## config.mk

```make
export PLATFORM = asap7
export DESIGN_NAME = coprocessor_stream
export DESIGN_NICKNAME = d
export VERILOG_FILES = /design/src/rtl/coprocessor_stream.sv
export SDC_FILE = /design/constraint.sdc
export NUM_CORES = 1
export LEC_CHECK = 0
export ABC_AREA = 1
export BUFFER_PORTS_ARGS = -buffer_cell BUFx2_ASAP7_75t_R
export CAP_MARGIN = 20
export CORE_ASPECT_RATIO = 1.5
export CORE_MARGIN = 1
export CORE_UTILIZATION = 54
export CORNER = WC
export CTS_BUF_LIST = BUFx4_ASAP7_75t_R BUFx8_ASAP7_75t_R
export DETAILED_ROUTE_END_ITERATION = 8
export HOLD_SLACK_MARGIN = 12.0
export PLACE_DENSITY = 0.76
export SLEW_MARGIN = 20
export SYNTH_ARGS = -nofsm -noshare
export SYNTH_HDL_FRONTEND = slang
export SYNTH_SLANG_ARGS = --single-unit
```

## constraint.sdc

```tcl
# times in ps, capacitances in fF
create_clock -name clk -period 650 [get_ports clk]
set_input_delay 32.5 -clock clk [delete_from_list [all_inputs] [get_ports clk]]
set_output_delay 32.5 -clock clk [all_outputs]
set_load 1 [all_outputs]
```

## src/rtl/coprocessor_stream.sv

```systemverilog
// Frame coprocessor: accepts one N_BYTES frame, transforms it one byte per cycle
// (pass / reverse / xor-key / checksum) and holds the result until the TX side takes it.
//
// state | meaning
// IDLE  | waiting for a frame, din_ready=1
// PROC  | one byte per cycle, idx 0..N_BYTES-1
// DONE  | result held on dout with dout_valid=1 until dout_ready
module coprocessor_stream #(
  parameter int          N_BYTES = 18,
  parameter logic [7:0]  XOR_KEY = 8'h5A,
  parameter int          CNT_W   = 16
) (
  input  logic                   clk,
  input  logic                   rst,
  input  logic [8*N_BYTES-1:0]   din,
  input  logic                   din_valid,
  output logic                   din_ready,
  input  logic [1:0]             mode,
  output logic [8*N_BYTES-1:0]   dout,
  output logic                   dout_valid,
  input  logic                   dout_ready,
  output logic                   busy,
  output logic [CNT_W-1:0]       frame_cnt
);

  localparam int IDX_W = $clog2(N_BYTES);
  localparam logic [IDX_W-1:0] IDX_LAST = IDX_W'(N_BYTES - 1);

  localparam logic [1:0] MODE_PASS = 2'd0;
  localparam logic [1:0] MODE_REV  = 2'd1;
  localparam logic [1:0] MODE_XOR  = 2'd2;
  localparam logic [1:0] MODE_SUM  = 2'd3;

  typedef enum logic [1:0] {IDLE, PROC, DONE} state_t;

  state_t           state, state_nxt;
  logic [IDX_W-1:0] idx, rev_idx;
  logic [1:0]       mode_r;
  logic [7:0]       in_buf  [N_BYTES];
  logic [7:0]       res_buf [N_BYTES];
  logic [7:0]       sum, xacc;
  logic [7:0]       cur_byte, res_byte, sum_nxt, xacc_nxt;
  logic             accept, last, xfer;

  assign din_ready  = (state == IDLE);
  assign busy       = (state != IDLE);
  assign dout_valid = (state == DONE);
  assign accept     = din_ready && din_valid;
  assign last       = (state == PROC) && (idx == IDX_LAST);
  assign xfer       = dout_valid && dout_ready;

  always_ff @(posedge clk or negedge rst) begin
    if (!rst) state <= IDLE;
    else      state <= state_nxt;
  end

  always_comb begin
    state_nxt = state;
    case (state)
      IDLE:    if (din_valid)  state_nxt = PROC;
      PROC:    if (last)       state_nxt = DONE;
      DONE:    if (dout_ready) state_nxt = IDLE;
      default: state_nxt = IDLE;
    endcase
  end

  always_comb begin
    rev_idx  = IDX_LAST - idx;
    cur_byte = in_buf[idx];
    sum_nxt  = sum + cur_byte;
    xacc_nxt = xacc ^ cur_byte;
    res_byte = 8'h00;
    case (mode_r)
      MODE_PASS: res_byte = cur_byte;
      MODE_REV:  res_byte = in_buf[rev_idx];
      MODE_XOR:  res_byte = cur_byte ^ XOR_KEY;
      default:   res_byte = 8'h00;
    endcase
  end

  always_ff @(posedge clk or negedge rst) begin
    if (!rst) begin
      idx       <= '0;
      mode_r    <= MODE_PASS;
      sum       <= 8'h00;
      xacc      <= 8'h00;
      dout      <= '0;
      frame_cnt <= '0;
      for (int i = 0; i < N_BYTES; i++) begin
        in_buf[i]  <= 8'h00;
        res_buf[i] <= 8'h00;
      end
    end else begin
      if (accept) begin
        for (int i = 0; i < N_BYTES; i++) in_buf[i] <= din[8*i +: 8];
        mode_r <= mode;
        idx    <= '0;
        sum    <= 8'h00;
        xacc   <= 8'h00;
      end
      if (state == PROC) begin
        res_buf[idx] <= res_byte;
        sum          <= sum_nxt;
        xacc         <= xacc_nxt;
        if (last) begin
          // the final byte is still combinational, so take it directly
          for (int i = 0; i < N_BYTES; i++) begin
            if (mode_r == MODE_SUM)
              dout[8*i +: 8] <= (i == 0) ? sum_nxt : (i == 1) ? xacc_nxt : 8'h00;
            else
              dout[8*i +: 8] <= (i == N_BYTES - 1) ? res_byte : res_buf[i];
          end
        end else begin
          idx <= idx + 1'b1;
        end
      end
      if (xfer) frame_cnt <= frame_cnt + 1'b1;
    end
  end

endmodule

```

### Yosys cells after proc, flatten, opt, wreduce, memory -nomap -nowiden

Cells that the tools add are included.

| cells by class | value |
|---|---|
| bitwise operators | 4 |
| equality and inequality tests | 9 |
| add/sub/neg operators | 4 |
| muxes and demuxes | 38 |
| reductions and logical operators | 10 |
| $lt $le $gt $ge | 3 |

Operators with widths:

| operator | count |
|---|---|
| 8-bit two-way mux | 26 |
| 144-bit bitwise mux | 1 |
| 8-bit binary-select mux with 5-bit select | 2 |
| 8-bit demux with 5-bit select | 1 |
| 8-bit case mux with 3 select lines | 1 |
| 16-bit by 1-bit adder with 16-bit output, second input constant | 1 |
| 5-bit two-way mux | 3 |
| 6-bit greater-or-equal comparator, second input constant | 2 |
| 5-bit NOT with 6-bit output | 2 |
| 8-bit adder | 1 |
| 8-bit bitwise XOR | 1 |
| 2-bit == test, second input constant | 3 |
| 6-bit by 1-bit < comparator with 1-bit output, second input constant | 1 |
| 2-bit two-way mux | 3 |
| 2-bit case mux with 3 select lines | 1 |
| 5-bit by 1-bit adder with 5-bit output, second input constant | 1 |
| 5-bit == test, second input constant | 1 |
| 5-bit subtractor, first input constant | 1 |
| 2-bit by 1-bit == test with 1-bit output, second input constant | 2 |
| 1-bit logical AND | 4 |
| 2-bit logical NOT | 2 |
| 2-bit inequality test, second input constant | 2 |
| 4-bit NOT | 1 |
| 2-bit nonzero test | 2 |
| other kinds (3) | 3 |

| word-level totals | value |
|---|---|
| input port bits | 150 |
| logic and storage cells | 111 |
| output and inout port bits | 163 |
| flip-flop bits (word level) | 473 |

### Logic depth before layout (Yosys ltp)

Gate-level depths: netlist of the first run.

| depth | value |
|---|---|
| depth in word-level cells | 7 |
| gate-level depth with buffers | 16 |
| depth with buffers taken out | 15 |

### Least setup slack after synthesis of the first run

OpenSTA, ideal clock, no wires.

| path | value |
|---|---|
| path kind | register to register |
| start | register idx[2] |
| end | register sum[4] |
| period minus slack after synthesis | 594.8 ps |
| setup slack | 55.2 ps |
| arrival time | 552.7 ps |
| library setup time | 42.1 ps |
| required time | 607.9 ps |
| cell stages (with the launch flop) | 15 |
| buffers on the path | 1 |
| cells stage by stage | DFFASRHQNx1 -> INVx3 -> AND3x1 -> BUFx3 -> INVx4 -> AOI21x1 -> NOR3x1 -> NAND3x1 -> NAND2x1 -> NOR2x1 -> AO21x1 -> INVx1 -> NAND2x1 -> NAND2x1 -> OAI22x1 |

| on the way | value |
|---|---|
| longest elaborated chain between the ends | 6 |

Ends and longest elaborated chain:

| element | line | RTL |
|---|---|---|
| start: declaration | 37 | `logic [IDX_W-1:0] idx, rev_idx;` |
| start signal: assignment | 114 | `idx <= idx + 1'b1;` |
| 5-bit NOT with 6-bit output (implied by the code) | 69 | `cur_byte = in_buf[idx];` |
| 8-bit binary-select mux with 5-bit select | 69 |  |
| 8-bit two-way mux (implied by the code) (2 in series) | 69 |  |
| 8-bit adder | 70 | `sum_nxt = sum + cur_byte;` |
| 8-bit two-way mux | 101 | `if (state == PROC) begin` |
| end signal: assignment | 103 | `sum <= sum_nxt;` |
| end: declaration | 41 | `logic [7:0] sum, xacc;` |

Every way passes these cells. The select of a mux whose other input is x is not followed.
A chain may end at the register's enable or synchronous reset.

### Worst setup path in the final report of the first run

| path | value |
|---|---|
| start | register idx[1] |
| end | register dout[40] |

| on the way | value |
|---|---|
| longest elaborated chain between the ends | 3 |

Ends and longest elaborated chain:

| element | line | RTL |
|---|---|---|
| 5-bit == test | 49 | `assign last = (state == PROC) && (idx == IDX_LAST);` |
| 1-bit logical AND | 49 |  |
| 2-bit AND reduction (no source line) | - |  |
| end signal: indexed assignment | 109 | `dout[8*i +: 8] <= (i == 0) ? sum_nxt : (i == 1) ? xacc_nxt : 8'h00;` |
| end signal: indexed assignment | 111 | `dout[8*i +: 8] <= (i == N_BYTES - 1) ? res_byte : res_buf[i];` |
| end: declaration | 19 | `output logic [8*N_BYTES-1:0] dout,` |

Every way passes these cells.

==> flow_metrics.env, run 1 <==
export IMPL_outcome="finished clean"
export IMPL_ios=313
export IMPL_crit_fanout=78
export IMPL_clock_sink_count=465
export IMPL_m4_length_um=1108
export IMPL_fp_dieH_um=33.68
export IMPL_numPlacedInstances=3419
export IMPL_finalHoldViolCount=0
export IMPL_global_route_usage_sum_pct=14.53
export IMPL_cp_num_buf_inv=3
export IMPL_yosys_area_top_type="DFFASRHQNx1_ASAP7_75t_R"
export IMPL_detailedPlace_worstSlack_ps=-4.991
export IMPL_wirelength_um=9542
export IMPL_fin_worst_skew_ps=12.98
export IMPL_areaGrowthSynthToFinish_pct=29.30
export IMPL_drive_above_1_share_pct=34.59
export IMPL_worst_hold_path_endpoint="state[0]"
export IMPL_remaining_drc_errors=0
export IMPL_stdcell_area_sq_um=467.0
export IMPL_max_slew_margin_pct=17.44
export IMPL_post_synth_num_cell_types=42
export IMPL_synth_top_area_share_pct=48.80
export IMPL_synthTopCellsByCount="DFFASRHQNx1_ASAP7_75t_R, INVx1_ASAP7_75t_R, NOR2x1_ASAP7_75t_R, AO21x1_ASAP7_75t_R, AOI21x1_ASAP7_75t_R"
export IMPL_min_path_type="in -> reg"
export IMPL_floorplan_die_area_sq_um=778.5
export IMPL_internal_power_mw=2.384
export IMPL_critPathTopFamily="simple AND/OR/NAND/NOR gates"
export IMPL_combinationalPowerShare_pct=54.6
export IMPL_timing_final_crit_share_pct=98.88
export IMPL_dominantRegCellSynth="DFFASRHQNx1_ASAP7_75t_R"
export IMPL_clock_power_share_pct=13.6
export IMPL_globalplace_congestion=0.6240
export IMPL_switchingPower_mw=1.745
export IMPL_largest_incremental_delay_on_the_critical_path_ps=121
export IMPL_setup_slack_ps=7.267
export IMPL_worstReg2RegStart="idx[1]"
export IMPL_dpl_instance_area_sq_um=405.9
export IMPL_synth_yosys_warnings=1
export IMPL_synthCells=2487
export IMPL_worstReg2RegEnd="dout[40]"
export IMPL_htreeDepth=2
export IMPL_grt_max_degree=91
export IMPL_synthesis_area_sq_um=361.2
export IMPL_maximum_capacitance_violations=0
export IMPL_ant_nets=0
export IMPL_synthesis_area_per_instance_sq_um=0.1452
export IMPL_min_path_cells=4
export IMPL_accumulated_negative_setup_slack_ps=0
export IMPL_power_per_cell_area_nw_per_um2=8851
export IMPL_vdd_drop_max_mv=4.450
export IMPL_r2r_setup_slack_ps=7
export IMPL_setup_violations_final=0
export IMPL_initial_utilization_pct=54.29
export IMPL_netSwitchingFraction_pct=42.21
export IMPL_arr_time_crit_path_ps=737
export IMPL_worstSkewPairLatency_ps=133
export IMPL_crit_required_ps=744
export IMPL_max_freq_mhz=1556
export IMPL_layout_min_cycle_time_ps=642.7
export IMPL_dr_total_vias=28680
export IMPL_core_area_sq_um=665.3
export IMPL_synth_area_leaders="DFFASRHQNx1_ASAP7_75t_R, NOR2x1_ASAP7_75t_R, AOI21x1_ASAP7_75t_R"
export IMPL_timing_critical_path_cells="INVx3 > NOR2x2 > BUFx6f > AND2x4 > AND2x2 > BUFx6f > AND3x1 > AO21x1"
export IMPL_power_leakage_nw=4620
export IMPL_critical_path_endpoint_type="flip-flop"
export IMPL_power_share_sequential_pct=31.9
export IMPL_slew_violations=0
export IMPL_dr_wl_m3_um=5152
export IMPL_slowest_stage="DFFASRHQNx1_ASAP7_75t_R"
export IMPL_final_nets=4010
export IMPL_antenna_cells_inserted=0
export IMPL_min_delay_start="din_valid"
export IMPL_r2r_cells=8
export IMPL_numCtsBuffers=51
export IMPL_ctsLongestPathBuffers=3
export IMPL_synth_seq_cells=465
export IMPL_port_buffers=312
export IMPL_placementRows=117
export IMPL_route_detailed_wl_per_inst_um=2.307
export IMPL_yosys_cell_count_top_type="DFFASRHQNx1_ASAP7_75t_R"
export IMPL_firstDrtPassIters=4
export IMPL_initialDrtViolationCount=694
export IMPL_crit_path_frequent_cell="BUFx6f_ASAP7_75t_R"
export IMPL_cts_tree="built"
export IMPL_ctsRootBufferMaster="BUFx8_ASAP7_75t_R"
export IMPL_wirelength_m2_um=2788
export IMPL_chipWidth_um=23.12
export IMPL_totalPowerFinal_mw=4.134
export IMPL_gr_total_overflow=0
export IMPL_hpwlAfterDp_um=6289
export IMPL_synth_seq_area_share_pct=48.80
export IMPL_crit_type="reg -> reg"
export IMPL_first_global_vias=26780
export IMPL_grt_first_pass_wirelength_um=14560
export IMPL_setup_worst_path_start_class="flip-flop"
export IMPL_final_instance_count_without_filler_cells=4137
export IMPL_async_reset_ff_share_pct=100.0
export IMPL_tightestPinTransition_ps=264.2
export IMPL_clkTransAtPathRegs_ps=26
export IMPL_vias_per_cell=6.933
## sequential cells by signal (all words and copies together) (netlist names)
name / flops
xacc: 8
sum: 8
res_buf: 136
idx: 5
frame_cnt: 16
dout: 144
state: 2
mode_r: 2
in_buf: 144
## metal layers
metal	vias to the layer above	global-route usage [%]
M1	10380	-
M2	15620	30.00
M3	2328	32.59
M4	352	3.235
M5	2	4.839
M6	0	0
M7	-	0
## through the flow
step                hold WS, ps  utilization [%]
global route              15.44            70.20
detailed placement        60.44            61.01
global placement          61.63            61.01
CTS                       14.29            69.79
finish                    24.81            70.20
floorplan                 4.252                -
## timing repair
action / CTS / global route
hold buffers: 592 / 0
pin swaps: 0 / 8
hold endpoints to repair: 210 / 0
endpoints found under the setup margin: 28 / 29
setup buffers: 3 / 23
gates cloned: 0 / 2
## placed cells by master (no fill, tap or decap), types with 31 or more instances in the layout
| cell type | n |
|---|---|
| DFFASRHQNx1_ASAP7_75t_R | 465 |
| AO21x1_ASAP7_75t_R | 247 |
| OA21x2_ASAP7_75t_R | 36 |
| OR3x1_ASAP7_75t_R | 87 |
| BUFx2_ASAP7_75t_R | 967 |
| AND2x2_ASAP7_75t_R | 102 |
| AOI21x1_ASAP7_75t_R | 200 |
| INVx1_ASAP7_75t_R | 343 |
| OAI21x1_ASAP7_75t_R | 159 |
| NOR2x1_ASAP7_75t_R | 315 |
| AND3x1_ASAP7_75t_R | 66 |
| TIEHIx1_ASAP7_75t_R | 465 |
| NAND2x1_ASAP7_75t_R | 74 |
| OAI22x1_ASAP7_75t_R | 31 |
| BUFx8_ASAP7_75t_R | 74 |
## cell type report
class	instances	area (sq um)
tap	234	6.823
inverter	357	16.01
clock buffer	85	13.92
fill	3015	198.3
tie	465	20.34
clock inverter	11	0.7873
timing repair buffer	1026	77.96
multi-input combinational	1494	154.9
sequential	465	176.3
## worst max path at each step
stage / cells after the start / slack [ps] / endpoint / from
2_1_floorplan: 14 / 55 / sum[4] / idx[2]
3_3_place_gp: 13 / 3 / sum[4] / idx[1]
3_5_place_dp: 13 / -5 / dout[4] / idx[1]
4_1_cts: 11 / 3 / res_buf[125] / idx[1]
5_1_grt: 16 / -1 / dout[6] / idx[0]
6_report: 8 / 7 / dout[40] / idx[1]
## worst min-delay path: stages
cell                delay (ps)
BUFx2_ASAP7_75t_R           26
AND3x1_ASAP7_75t_R          36
BUFx6f_ASAP7_75t_R          44
AO21x1_ASAP7_75t_R          38
## power by group through the flow
| stage | Combinational [mW] | Clock (mW) | Sequential (mW) |
|---|---|---|---|
| global placement | 1.99 | 0 | 1.32 |
| CTS | 2.18 | 0.560 | 1.31 |
| detailed placement | 2.01 | 0 | 1.33 |
| global route | 2.34 | 0.586 | 1.33 |
| floorplan | 1.69 | 0 | 1.28 |
| finish | 2.26 | 0.560 | 1.32 |
## logic make-up (layout without fill, tap and decap cells)
logic type	after synthesis	in the layout	synth area share [%]
buf+inv	529	1479	8.380
flops	465	465	48.80
compound gates	768	768	23.72
simple gates	695	697	17.80
other cells	1	465	0.01211
xor+xnor	29	29	1.288
Note: power is estimated with default switching activity, not from simulation.
==> run 2: changes to the inputs <==
REMOVE_ABC_BUFFERS = 1   (was unset)
==> run 2 against run 1 <==
Net effect: maximum frequency fell by 0.68%; via count rose by 1.3%; register-to-register slack got worse by 4 ps; sequential share of layout area fell by 0.32 points; routed wire length rose by 0.72%; sequential cell count did not move; power rose by 1.8%; cell count rose by 0.92%; cell area rose by 0.85%; combinational power rose by 4%.
==> flow_metrics.env, run 2 (synthesized netlist as in run 1, its figures left out) <==
export IMPL_cts_tree="built"
export IMPL_outcome="finished clean"
export IMPL_areaGrowthSynthToFinish_pct=30.39
export IMPL_worstReg2RegStart="idx[1]"
export IMPL_hpwlAfterDp_um=6279
export IMPL_vias_per_cell=6.957
export IMPL_remaining_drc_errors=0
export IMPL_slew_violations=0
export IMPL_finalHoldViolCount=0
export IMPL_wirelength_m2_um=2866
export IMPL_final_cell_mix="BUFx2_ASAP7_75t_R, DFFASRHQNx1_ASAP7_75t_R, TIEHIx1_ASAP7_75t_R"
export IMPL_nFillCells=3103
export IMPL_multi_input_comb_area_sq_um=155.1
export IMPL_min_path_type="in -> reg"
export IMPL_crit_path_end="dout[136]"
export IMPL_cp_startpoint="idx[1]"
export IMPL_final_nets=4056
export IMPL_timing_final_crit_share_pct=99.56
export IMPL_chipWidth_um=23.12
export IMPL_fin_worst_skew_ps=15.10
export IMPL_port_buffers=312
export IMPL_crit_fanout=18
export IMPL_core_area_sq_um=665.3
export IMPL_clkTransAtPathRegs_ps=28
export IMPL_layout_min_cycle_time_ps=647.1
export IMPL_global_route_usage_sum_pct=14.69
export IMPL_gr_total_overflow=0
export IMPL_htreeDepth=2
export IMPL_r2r_setup_slack_ps=3
export IMPL_first_global_vias=26980
export IMPL_globalplace_congestion=0.6179
export IMPL_firstDrtPassIters=5
export IMPL_worstSkewPairLatency_ps=135
export IMPL_timing_critical_path_cells="BUFx6f > INVx3 > BUFx3 > NAND2x2 > BUFx6f > OA22x2 > OA221x2 > AO21x1 > AO21x1 > AO21x1 > AND2x4 > AOI21x1"
export IMPL_accumulated_negative_setup_slack_ps=0
export IMPL_ctsRootBufferMaster="BUFx8_ASAP7_75t_R"
export IMPL_vdd_drop_max_mv=3.843
export IMPL_floorplan_die_area_sq_um=778.5
export IMPL_dr_total_vias=29050
export IMPL_maximum_capacitance_violations=0
export IMPL_route_detailed_wl_per_inst_um=2.302
export IMPL_placementRows=117
export IMPL_wirelength_um=9611
export IMPL_largest_incremental_delay_on_the_critical_path_ps=98
export IMPL_initial_utilization_pct=54.29
export IMPL_final_common_cell="BUFx2_ASAP7_75t_R"
export IMPL_numPlacedInstances=3459
export IMPL_arr_time_crit_path_ps=737
export IMPL_grt_max_degree=91
export IMPL_m4_length_um=1096
export IMPL_reg_area_sq_um=176.3
export IMPL_ant_nets=0
export IMPL_crit_type="reg -> reg"
export IMPL_setup_worst_path_start_class="flip-flop"
export IMPL_critPathTopFamily="compound AO/OA/AOI/OAI gates"
export IMPL_drive_above_1_share_pct=35.32
export IMPL_critical_path_endpoint_type="flip-flop"
export IMPL_tightestPinTransition_ps=237.9
export IMPL_layout_top_registers="dout (144), in_buf (144), res_buf (136)"
export IMPL_dr_wl_m3_um=5199
export IMPL_crit_path_frequent_cell="AO21x1_ASAP7_75t_R"
export IMPL_stdcell_area_sq_um=471.0
export IMPL_worstReg2RegEnd="dout[136]"
export IMPL_dpl_instance_area_sq_um=409.7
export IMPL_critical_path_depth=12
export IMPL_r2r_cells=12
export IMPL_clock_sink_count=465
export IMPL_antenna_cells_inserted=0
export IMPL_max_freq_mhz=1545
export IMPL_final_instance_count_without_filler_cells=4175
export IMPL_power_per_cell_area_nw_per_um2=8935
export IMPL_setup_violations_final=0
export IMPL_ios=313
export IMPL_ctsLongestPathBuffers=3
export IMPL_crit_required_ps=740
export IMPL_power_leakage_nw=4702
export IMPL_slowest_stage="DFFASRHQNx1_ASAP7_75t_R"
export IMPL_initialDrtViolationCount=729
export IMPL_max_slew_margin_pct=25.66
export IMPL_cp_num_buf_inv=4
export IMPL_totalPowerFinal_mw=4.208
export IMPL_numCtsBuffers=52
export IMPL_fp_dieH_um=33.68
export IMPL_grt_first_pass_wirelength_um=14810
-- run 2: changes by cell type in the layout (fill, tap and decap cells not counted), sizes merged --
cell / change
BUF: +39
NAND2: -1
-- run 2: cell type report --
type                            instances  share of cell area [%]
Tie cell                              465                   4.318
Multi-Input combinational cell       1493                   32.94
Clock buffer                           78                   2.774
Tap cell                              234                   1.449
Inverter                              357                   3.396
Clock inverter                         11                  0.1641
Timing Repair Buffer                 1072                   17.53
Sequential cell                       465                   37.43
-- run 2: stage by stage --
stage,setup slack (ps),hold WS (ps),utilization (%)
6_report,2.871,34.90,70.79
5_1_grt,-7.946,26.38,70.79
4_1_cts,0.7959,25.15,70.20
3_5_place_dp,6.998,66.60,61.58
3_3_place_gp,12.01,68.11,61.54
2_1_floorplan,-1982,4.252,-
-- run 2: worst min-delay path by stage --
stage | cells after the start | end | slack [ps] | start
floorplan | 0 | dout[0] | 4 | rst
global placement | 1 | in_buf[127] | 68 | rst
detailed placement | 1 | in_buf[70] | 67 | rst
CTS | 6 | in_buf[0] | 25 | din[136]
global route | 6 | in_buf[0] | 26 | din[136]
finish | 6 | in_buf[0] | 35 | din[136]
-- run 2: repair_timing --
item	4_1_cts	5_1_grt
gates cloned	0	3
setup endpoints to repair	3	52
setup buffers	0	28
hold buffers	594	0
pin swaps	0	20
hold endpoints to repair	219	0
-- run 2: metal layers --
| layer | share of wire (%) | up-vias | GRT usage (%) |
|---|---|---|---|
| M7 | 0.21 | - | 0.1916 |
| M6 | 0.010 | 7 | 0.008017 |
| M5 | 4.4 | 7 | 4.145 |
| M4 | 11 | 353 | 3.140 |
| M3 | 54 | 2400 | 32.90 |
| M2 | 30 | 15820 | 31.11 |
| M1 | - | 10460 | - |
-- run 2: where the power goes --
part / internal, mW / total, mW / switching (mW) / leakage, nW
Combinational: 1.06 / 2.35 / 1.29 / 3390
Clock: 0.305 / 0.538 / 0.233 / 255
Sequential: 1.07 / 1.32 / 0.241 / 1060
Total: 2.44 / 4.21 / 1.77 / 4700
-- run 2: worst reg2reg max path: cells and delay by family, from the launching register on --
kind                   cells  stage delay [ps]
AND/OR/NAND/NOR            2               80
flip-flops                 1               98
buffers and inverters      4              170
AO/OA/AOI/OAI              6              253
